==> src/rtl/xtea_cbc_ctrl_if.sv <==
// Stream and core-side bus for the XTEA block-mode sequencer.
//   in_*       : 64-bit input block stream (valid/ready, in_last marks message end)
//   out_*      : 64-bit result stream (valid/ready, out_last follows in_last)
//   core_*     : start/data/key/decrypt towards the XTEA core, data/ready back
// modport master: the sequencer's view. modport slave: the environment's view
// (block source, result sink and the core itself).
interface xtea_cbc_ctrl_if;
  logic         in_valid;
  logic         in_ready;
  logic [63:0]  in_data;
  logic         in_last;
  logic         out_valid;
  logic         out_ready;
  logic [63:0]  out_data;
  logic         out_last;
  logic         core_start;
  logic         core_decrypt;
  logic [127:0] core_key;
  logic [63:0]  core_data_in;
  logic [63:0]  core_data_out;
  logic         core_ready;

  modport master (
    input  in_valid, in_data, in_last, out_ready, core_data_out, core_ready,
    output in_ready, out_valid, out_data, out_last,
           core_start, core_decrypt, core_key, core_data_in
  );

  modport slave (
    output in_valid, in_data, in_last, out_ready, core_data_out, core_ready,
    input  in_ready, out_valid, out_data, out_last,
           core_start, core_decrypt, core_key, core_data_in
  );
endinterface

==> src/rtl/xtea_cbc_ctrl.sv <==
// ECB/CBC block sequencer in front of an XTEA core. One block in flight:
// accept a block, pulse core_start, wait for core_ready (with watchdog),
// chain the result and hold it on the output stream until accepted.
// Ports:
//   clk, rst_n         : clock, synchronous active-low reset
//   cfg_load/cfg_*     : per-message key, IV, mode (1=CBC), direction (1=decrypt)
//   bus                : input/output streams and core interface (master view)
//   busy               : sequencer not idle
//   err_timeout        : sticky watchdog flag, cleared by cfg_load
module xtea_cbc_ctrl #(
  parameter int TIMEOUT_CYCLES = 64
) (
  input  logic           clk,
  input  logic           rst_n,
  input  logic           cfg_load,
  input  logic [127:0]   cfg_key,
  input  logic [63:0]    cfg_iv,
  input  logic           cfg_mode,
  input  logic           cfg_decrypt,
  xtea_cbc_ctrl_if.master bus,
  output logic           busy,
  output logic           err_timeout
);
  localparam int WDW = $clog2(TIMEOUT_CYCLES + 1);
  localparam logic [WDW-1:0] WD_MAX = WDW'(TIMEOUT_CYCLES - 1);

  typedef enum logic [1:0] {IDLE, START, WAIT, OUT} state_t;
  state_t state;

  logic [127:0]   key_r;
  logic [63:0]    iv_r, chain_r, blk_r, ct_r, res_r;
  logic           mode_r, dec_r, last_r, start_r, oval_r;
  logic [WDW-1:0] wd_cnt;

  // cfg_load wins over a same-cycle input handshake.
  assign bus.in_ready     = rst_n && (state == IDLE) && !cfg_load;
  assign bus.out_valid    = oval_r;
  assign bus.out_data     = res_r;
  assign bus.out_last     = last_r;
  assign bus.core_start   = start_r;
  assign bus.core_decrypt = dec_r;
  assign bus.core_key     = key_r;
  assign bus.core_data_in = blk_r;
  assign busy             = (state != IDLE);

  always_ff @(posedge clk) begin
    if (!rst_n) begin
      state       <= IDLE;
      key_r       <= '0;
      iv_r        <= '0;
      chain_r     <= '0;
      blk_r       <= '0;
      ct_r        <= '0;
      res_r       <= '0;
      mode_r      <= 1'b0;
      dec_r       <= 1'b0;
      last_r      <= 1'b0;
      start_r     <= 1'b0;
      oval_r      <= 1'b0;
      wd_cnt      <= '0;
      err_timeout <= 1'b0;
    end else begin
      case (state)
        IDLE: begin
          if (cfg_load) begin
            key_r       <= cfg_key;
            iv_r        <= cfg_iv;
            mode_r      <= cfg_mode;
            dec_r       <= cfg_decrypt;
            chain_r     <= cfg_iv;
            err_timeout <= 1'b0;
          end else if (bus.in_valid) begin
            last_r  <= bus.in_last;
            start_r <= 1'b1;
            state   <= START;
            if (dec_r) begin
              // Ciphertext is the next chaining value, keep it aside.
              blk_r <= bus.in_data;
              ct_r  <= bus.in_data;
            end else begin
              blk_r <= bus.in_data ^ (mode_r ? chain_r : 64'd0);
            end
          end
        end
        START: begin
          start_r <= 1'b0;
          wd_cnt  <= '0;
          state   <= WAIT;
        end
        WAIT: begin
          if (bus.core_ready) begin
            oval_r <= 1'b1;
            state  <= OUT;
            if (dec_r) begin
              res_r   <= bus.core_data_out ^ (mode_r ? chain_r : 64'd0);
              chain_r <= ct_r;
            end else begin
              res_r   <= bus.core_data_out;
              chain_r <= bus.core_data_out;
            end
          end else if (wd_cnt == WD_MAX) begin
            // Core hung: drop the block and restart the chain from the IV.
            err_timeout <= 1'b1;
            chain_r     <= iv_r;
            state       <= IDLE;
          end else begin
            wd_cnt <= wd_cnt + 1'b1;
          end
        end
        OUT: begin
          if (bus.out_ready) begin
            oval_r <= 1'b0;
            state  <= IDLE;
            if (last_r) chain_r <= iv_r;
          end
        end
        default: state <= IDLE;
      endcase
    end
  end
endmodule
==> src/flat_wrapper.sv <==
// flat-port wrapper written by rule: the top's interface ports become plain ports
module xtea_cbc_ctrl_flat 
#(
  parameter int TIMEOUT_CYCLES = 64
)
  (clk, rst_n, cfg_load, cfg_key, cfg_iv, cfg_mode, cfg_decrypt, busy, err_timeout, bus_in_valid, bus_in_data, bus_in_last, bus_out_ready, bus_core_data_out, bus_core_ready, bus_in_ready, bus_out_valid, bus_out_data, bus_out_last, bus_core_start, bus_core_decrypt, bus_core_key, bus_core_data_in);
  xtea_cbc_ctrl_if bus_i ();
  input  logic clk;
  input  logic rst_n;
  input  logic cfg_load;
  input  logic [127:0] cfg_key;
  input  logic [63:0] cfg_iv;
  input  logic cfg_mode;
  input  logic cfg_decrypt;
  output logic busy;
  output logic err_timeout;
  input wire logic [$bits(bus_i.in_valid)-1:0] bus_in_valid;
  input wire logic [$bits(bus_i.in_data)-1:0] bus_in_data;
  input wire logic [$bits(bus_i.in_last)-1:0] bus_in_last;
  input wire logic [$bits(bus_i.out_ready)-1:0] bus_out_ready;
  input wire logic [$bits(bus_i.core_data_out)-1:0] bus_core_data_out;
  input wire logic [$bits(bus_i.core_ready)-1:0] bus_core_ready;
  output wire logic [$bits(bus_i.in_ready)-1:0] bus_in_ready;
  output wire logic [$bits(bus_i.out_valid)-1:0] bus_out_valid;
  output wire logic [$bits(bus_i.out_data)-1:0] bus_out_data;
  output wire logic [$bits(bus_i.out_last)-1:0] bus_out_last;
  output wire logic [$bits(bus_i.core_start)-1:0] bus_core_start;
  output wire logic [$bits(bus_i.core_decrypt)-1:0] bus_core_decrypt;
  output wire logic [$bits(bus_i.core_key)-1:0] bus_core_key;
  output wire logic [$bits(bus_i.core_data_in)-1:0] bus_core_data_in;
  assign bus_i.in_valid = bus_in_valid;
  assign bus_i.in_data = bus_in_data;
  assign bus_i.in_last = bus_in_last;
  assign bus_i.out_ready = bus_out_ready;
  assign bus_i.core_data_out = bus_core_data_out;
  assign bus_i.core_ready = bus_core_ready;
  assign bus_in_ready = bus_i.in_ready;
  assign bus_out_valid = bus_i.out_valid;
  assign bus_out_data = bus_i.out_data;
  assign bus_out_last = bus_i.out_last;
  assign bus_core_start = bus_i.core_start;
  assign bus_core_decrypt = bus_i.core_decrypt;
  assign bus_core_key = bus_i.core_key;
  assign bus_core_data_in = bus_i.core_data_in;
  xtea_cbc_ctrl #(.TIMEOUT_CYCLES(TIMEOUT_CYCLES)) u_core (.clk(clk), .rst_n(rst_n), .cfg_load(cfg_load), .cfg_key(cfg_key), .cfg_iv(cfg_iv), .cfg_mode(cfg_mode), .cfg_decrypt(cfg_decrypt), .bus(bus_i), .busy(busy), .err_timeout(err_timeout));
endmodule
==> config.mk <==
export PLATFORM = asap7
export DESIGN_NAME = xtea_cbc_ctrl_flat
export DESIGN_NICKNAME = d
export VERILOG_FILES = /design/src/rtl/xtea_cbc_ctrl_if.sv /design/src/rtl/xtea_cbc_ctrl.sv /design/src/flat_wrapper.sv
export SDC_FILE = /design/constraint.sdc
export NUM_CORES = 1
export LEC_CHECK = 0
export BUFFER_PORTS_ARGS = -buffer_cell BUFx3_ASAP7_75t_R
export CORE_MARGIN = 1
export CORE_UTILIZATION = 62
export CORNER = WC
export CTS_BUF_LIST = BUFx8_ASAP7_75t_R
export CTS_CLUSTER_DIAMETER = 40
export DETAILED_ROUTE_END_ITERATION = 6
export HOLD_SLACK_MARGIN = 5.0
export PLACE_DENSITY = 0.9
export SYNTH_ARGS = -nofsm -noshare
export SYNTH_HDL_FRONTEND = slang
export SYNTH_SLANG_ARGS = --single-unit
==> constraint.sdc <==
# times in ps, capacitances in fF
create_clock -name clk -period 1050 [get_ports clk]
set_input_delay 157.5 -clock clk [delete_from_list [all_inputs] [get_ports clk]]
set_output_delay 157.5 -clock clk [all_outputs]
set_load 1 [all_outputs]
==> run summary, run 1 <==
status = finished, final reports clean
Die Wd = 25.9 um
GR Util M2 = 28.8%
Detailed Route Iter0 Violations = 794
fill count = 2566
nets = 3313
post-synth net total = 3284
Synth Cell Area = 355 um2
M3 Resource Use GR = 26.3%
Core Util, Final = 67.3%
starting density of the core = 62.6%
# diodes = 0
PD cells = 2690 mW/mm2
row cnt = 88
final WL = 7.96 mm
Root Driver = BUFx8
fraction of layout cells with a size suffix above 1 = 42.9%
Worst-Skew Late Latency = 128 ps
busiest grt layer = M2
Total GRT Usage = 13.7%
largest net degree at the start of global routing = 158
Sinks on Clock Net = 463
clk slew on worst S/H paths = 23 ps
Adder-Cell Fraction of Synth Area = 0%
M4 GRT Util = 8.26%
critical path launch point type = flop
period utilisation layout = 71.0%
GR Overflow Total = 0
Critical Path RT = 1164 ps
fmax = 1340 MHz
RSZ-0062 raised after global routing = false
Setup CP Type = flop to flop
CTS tree = built
cell repeated most along the worst path = NAND2x1
Slew HR = 1.20%
die area = 672 um2
crit path DAT = 859 ps
die extent in y = 25.9 um
yosys warns = 1
Setup violations, final = 0
crit path max fanout = 54
Avg WL per Cell = 2.48 um
max_cap viols = 0
1st-pass router iterations = 4
largest family of logic cells by synthesized area = compound AO/OA/AOI/OAI gates
Power Total = 0.00103 W
total negative slack = 0 ps
Core Region = 567 um2
Max Slew Vio Count = 0
CTS H-Tree Depth = 2
register area share after synthesis = 38.0%
vias = 24500
sequence of cells on the critical path = NAND2x1 > OR3x1 > OR2x2 > BUFx5 > NAND2x1 > OA211x2
first-pass GRT wire length = 12.0 mm
IO buf count = 591
Synth cell types = 24
Simple-Gate Fraction of Synth Area = 18.5%
post-synthesis xor/xnor area fraction = 5.78%
GPL Wtd Cong = 0.606
DRC viols = 0
vias in the first global route = 23100
Ports = 592
Tmin final = 745 ps
ANT nets after route = 0
Layout Skew = 11.3 ps
vias per std cell = 7.64
Worst VDD drop = 1000 uV
Mapped Cells = 2955
clk buf depth = 3
post-synthesis compound-gate area fraction = 19.7%
Detail Placement HPWL = 5.53 mm
hold buffers post-CTS = 0
Post-CTS Setup Bufs = 0
CP Capture Type = flop
Worst Hold Class = input port to flop
post-cts sizing count = 0
P&R area growth vs syn = 7.58%
worst-margin pin slew = 316 ps
Avg Cell Area, Syn = 0.120 um2
CP max stage delay = 163 ps
#FFs+latches synth = 463
slowest CP cell = DFFHQNx3
TritonCTS buffer count = 55
Final Hold Vio Count = 0
Leak = 4870 nW
## per-stage QoR
step	worst slack [ps]	hold slack [ps]	cell area, um2	instances
3_5_place_dp	336	89.6	367	3100
4_1_cts	329	70.2	380	3204
5_1_grt	284	64.5	382	3207
6_report	305	76.0	382	3207
2_1_floorplan	549	85.6	355	2955
3_3_place_gp	355	88.5	367	3100
## final cells by class
type	count	area (um2)	share of cell area, %
multi-input cells	1477	156	40.9
clock buffers	66	11.5	3.02
clock inverters	38	1.87	0.489
well taps	176	5.13	1.34
repair buffers	621	56.0	14.7
flip-flops and latches	463	135	35.4
inverters	366	16.1	4.20
## power breakdown
group	internal, W	switching, W	total (W)
Combinational	0.000118	0.0000968	0.000218
Clock	0.000172	0.000147	0.000318
Sequential	0.000461	0.0000280	0.000490
Total	0.000751	0.000271	0.00103
## registers in the layout, indices dropped and copies added, names as in the netlist, 2 cells and up
name                     cells
u_core.chain_r              64
u_core.bus.core_data_in     64
u_core.wd_cnt                7
u_core.state                 2
u_core.bus.core_key        128
u_core.ct_r                 64
u_core.bus.out_data         64
u_core.iv_r                 64
## cell usage after synthesis
| library cell | instances | area share (%) |
|---|---|---|
| INVx1 | 366 | 4.5 |
| NAND2x1 | 456 | 11 |
| AO222x2 | 1 | 0.049 |
| OA21x2 | 5 | 0.14 |
| AND3x1 | 33 | 0.81 |
| AND4x1 | 6 | 0.17 |
| NOR2x1 | 69 | 1.7 |
| AO22x1 | 1 | 0.037 |
| OA211x2 | 458 | 15 |
| XOR2x2 | 64 | 2.9 |
| OR3x1 | 171 | 4.2 |
| DFFHQNx1 | 463 | 38 |
| OR2x2 | 3 | 0.074 |
| BUFx2 | 624 | 13 |
| AND2x2 | 5 | 0.12 |
| AO21x1 | 70 | 1.7 |
| AO221x1 | 64 | 2.6 |
| OAI21x1 | 1 | 0.033 |
| XNOR2x2 | 64 | 2.9 |
| AOI21x1 | 1 | 0.033 |
| BUFx3 | 23 | 0.57 |
| BUFx6f | 2 | 0.082 |
| OR4x1 | 4 | 0.12 |
| AND5x1 | 1 | 0.033 |
## cell usage in the layout (no fill, tap or decap), drive strengths merged
cell type / Yosys / layout
AO222: 1 / 1
AND5: 1 / 1
XNOR2: 64 / 64
OA211: 458 / 458
AO22: 1 / 1
AO221: 64 / 64
AND3: 33 / 33
OAI21: 1 / 1
OR3: 171 / 171
AOI21: 1 / 1
DFFHQN: 463 / 463
AND2: 5 / 5
OA21: 5 / 5
AND4: 6 / 6
BUF: 649 / 687
NOR2: 69 / 69
OR4: 4 / 4
OR2: 3 / 3
INV: 366 / 404
AO21: 70 / 70
NAND2: 456 / 456
XOR2: 64 / 64
## worst paths after layout
check | startpoint | end | slack, ps | cells after the start
hold / removal | cfg_key[21] | u_core.bus.core_key[21] | 76 | 2
hold reg to reg | u_core.wd_cnt[6] | u_core.wd_cnt[6] | 91 | 2
setup reg to reg | u_core.state[1] | u_core.ct_r[3] | 305 | 6
setup / recovery | u_core.state[1] | u_core.ct_r[3] | 305 | 6
## worst max-delay path, delay by kind of cell (launching register included)
family	cells	cell delay (ps)
DFF	1	163
and+or+nand+nor	4	324
AOI/OAI and AO/OA	1	61
buffers and inverters	1	122
## kinds of logic (layout without fill, tap and decap cells)
group | count (synthesis) | in the layout
DFF | 463 | 463
xor gates and xnor gates | 128 | 128
AOI/OAI and AO/OA | 601 | 601
and+or+nand+nor | 748 | 748
buffers and inverters | 1015 | 1091
## per-layer routing
metal,share of wire (%),up-vias,wire (um)
M7,0,-,0
M4,16,376,1310
M3,45,1971,3620
M2,33,12800,2620
M1,-,9371,-
M6,0,0,0
M5,5.2,2,416
Note: power is estimated with default switching activity, not from simulation.
==> run 2, diff against run 1 <==
--- a/config.mk
+++ b/config.mk
@@ -5,15 +5,16 @@
 export SDC_FILE = /design/constraint.sdc
 export NUM_CORES = 1
 export LEC_CHECK = 0
+export ABC_AREA = 1
 export BUFFER_PORTS_ARGS = -buffer_cell BUFx3_ASAP7_75t_R
 export CORE_MARGIN = 1
-export CORE_UTILIZATION = 62
+export CORE_UTILIZATION = 57
 export CORNER = WC
 export CTS_BUF_LIST = BUFx8_ASAP7_75t_R
 export CTS_CLUSTER_DIAMETER = 40
 export DETAILED_ROUTE_END_ITERATION = 6
 export HOLD_SLACK_MARGIN = 5.0
-export PLACE_DENSITY = 0.9
+export PLACE_DENSITY = 0.84
 export SYNTH_ARGS = -nofsm -noshare
 export SYNTH_HDL_FRONTEND = slang
 export SYNTH_SLANG_ARGS = --single-unit
==> constraint.sdc (replaced) <==
# times in ps, capacitances in fF
create_clock -name clk -period 686 [get_ports clk]
set_input_delay 102.9 -clock clk [delete_from_list [all_inputs] [get_ports clk]]
set_output_delay 102.9 -clock clk [all_outputs]
set_load 1 [all_outputs]
==> run 2 against run 1 <==
Via count rose by 13%. Routed wire length rose by 19%. Critical endpoint is now bus_core_decrypt. Global-route usage rose by 1.5 points. Core utilization rose by 3.1 points.
==> run summary, run 2 <==
status = finished, final reports clean
Core Region = 610 um2 (+7.6%)
CP max stage delay = 140 ps (-23 ps)
# diodes = 0 (unchanged)
clk buf depth = 3 (unchanged)
fill count = 2720 (+6.0%)
CTS H-Tree Depth = 2 (unchanged)
ys flop type = DFFHQNx1
Avg Cell Area, Syn = 0.128 um2 (+6.8%)
GR Overflow Total = 0 (unchanged)
most frequent cells in the layout = 712 x OA21x2, 601 x BUFx3, 459 x DFFHQNx1, 426 x INVx1, 271 x BUFx2
register area share after synthesis = 38.3% (+0.24 points)
Ports = 592 (unchanged)
Avg WL per Cell = 2.56 um (+3.3%)
max reg flops = 128 (unchanged)
Setup violations, final = 0 (unchanged)
CP Capture Type = output port
starting density of the core = 57.8% (-4.8 points)
Leak = 5690 nW (+17%)
largest net degree at the start of global routing = 106 (-33%)
top cells by count, synth = 712 x OA21x2, 463 x DFFHQNx1, 409 x INVx1
critical path launch point type = flop
die extent in y = 26.9 um (+3.7%)
DRC viols = 0 (unchanged)
Layout Skew = 8.80 ps (-2.55 ps)
slowest CP cell = DFFHQNx3
Detailed Route Iter0 Violations = 533 (-33%)
Setup CP Type = flop to output port
Sinks on Clock Net = 463 (unchanged)
Slew HR = 3.37% (+2.2 points)
Root Driver = BUFx8
vias per std cell = 7.48 (-2.2%)
1st-pass router iterations = 4 (unchanged)
yosys warns = 1 (unchanged)
fraction of registers with async set/reset = 0% (unchanged)
Synth Cell Area = 353 um2 (-0.63%)
vias = 27700 (+13%)
Power Total = 0.00228 W (+120%)
top post-synthesis cells by area = DFFHQNx1 38%, OA21x2 21%, AOI21x1 5.9%
most frequent cell after synthesis = OA21x2
final WL = 9.49 mm (+19%)
Worst-Skew Late Latency = 129 ps (about the same)
post-synth top area share = 38.3% (+0.24 points)
P&R area growth vs syn = 21.8%
first-pass GRT wire length = 14.2 mm (+18%)
CTS tree = built
ANT nets after route = 0 (unchanged)
sequence of cells on the critical path = INVx5 > BUFx3 > BUFx3
commonest non-fill, non-tap cell in the layout = OA21x2
crit path max fanout = 47 (-13%)
Die Wd = 26.9 um (+3.7%)
Mapped Cells = 2750 (-6.9%)
row cnt = 91 (+3.4%)
Worst VDD drop = 2540 uV (+150%)
clk slew on worst S/H paths = 22 ps (about the same)
period utilisation layout = 94.4%
GPL Wtd Cong = 0.598 (-1.4%)
Max Slew Vio Count = 0 (unchanged)
fraction of layout cells with a size suffix above 1 = 55.8% (+13 points)
IO buf count = 591 (unchanged)
Total GRT Usage = 15.3% (+1.5 points)
nets = 3804 (+15%)
worst-margin pin slew = 309 ps (-6.94 ps)
max_cap viols = 0 (unchanged)
fmax = 1540 MHz
crit path DAT = 544 ps (-315 ps)
cell repeated most along the worst path = BUFx3
Tmin final = 647 ps
Synth cell types = 28 (+17%)
Detail Placement HPWL = 6.41 mm (+16%)
leading area contributor after synthesis = DFFHQNx1
PD cells = 5300 mW/mm2 (+97%)
Final Hold Vio Count = 0 (unchanged)
Critical Path RT = 583 ps (-581 ps)
post-synth net total = 3079 (-6.2%)
Worst Hold Class = input port to flop
TritonCTS buffer count = 57 (+3.6%)
#FFs+latches synth = 463 (unchanged)
vias in the first global route = 25400 (+9.9%)
RSZ-0062 raised after global routing = false
die area = 722 um2 (+7.4%)
total negative slack = 0 ps (unchanged)
run 2: path summary, 6_finish.rpt:
kind,from,end,slack [ps],cells past startpoint
worst max register to register,u_core.state[0],u_core.bus.core_key[66],63,5
worst min-delay path,bus_in_data[45],u_core.ct_r[45],13,2
worst min register to register,u_core.wd_cnt[6],u_core.wd_cnt[6],90,1
worst max-delay path,u_core.bus.core_decrypt,bus_core_decrypt,39,3
run 2: cell families after synthesis:
| kind of cell | share of synthesized area [%] |
|---|---|
| AOI/OAI and AO/OA | 34.2 |
| xor gates and xnor gates | 5.82 |
| buffers and inverters | 10.5 |
| DFF | 38.3 |
| and+or+nand+nor | 11.3 |
run 2: area by class of cell:
type                            count  area [um2]  share of cell area [%]
Clock buffer                       77        13.5                    3.14
Clock inverter                     26        1.24                   0.289
Inverter                          414        18.4                    4.29
Multi-Input combinational cell   1645         181                    42.1
Sequential cell                   463         135                    31.5
Tap cell                          182        5.31                    1.24
Timing Repair Buffer              894        75.2                    17.5
run 2: worst max-delay path: cells and delay by family, from the launching register on:
family                 cells  cell delay (ps)
buffers and inverters      3              215
DFF                        1              140
run 2: timing repair:
action,in CTS,in global routing
gates resized for setup,0,0
hold buffers,157,100
endpoints found under the hold margin,157,100
setup buffers,0,0
run 2: report_power, final:
part	total [W]	switching (W)	internal (W)	leakage (nW)
sequential	0.000866	0.0000466	0.000818	1260
clock	0.000530	0.000229	0.000301	266
combinational	0.000881	0.000466	0.000411	4160
total	0.00228	0.000741	0.00153	5690
run 2: through the flow:
step                      setup slack (ps)  hold slack [ps]  utilization, %  instances  cell area (um2)
after floorplan                        272             86.4               -       2750              353
after global placement                 109             88.7            64.9       3341              396
after detailed placement               101             89.6            64.9       3341              396
after CTS                             60.5             5.00            69.2       3601              422
after global routing                  18.6             5.07            70.4       3701              430
final                                 38.7             13.5            70.4       3701              430
run 2: per-layer routing:
| layer | global-route usage (%) | routed length [um] | vias to the layer above |
|---|---|---|---|
| M1 | - | - | 10400 |
| M2 | 33.4 | 3200 | 14700 |
| M3 | 29.9 | 4440 | 2144 |
| M4 | 6.41 | 1320 | 423 |
| M5 | 5.25 | 532 | 2 |
| M6 | 0 | 0 | 0 |
| M7 | 0 | 0 | - |
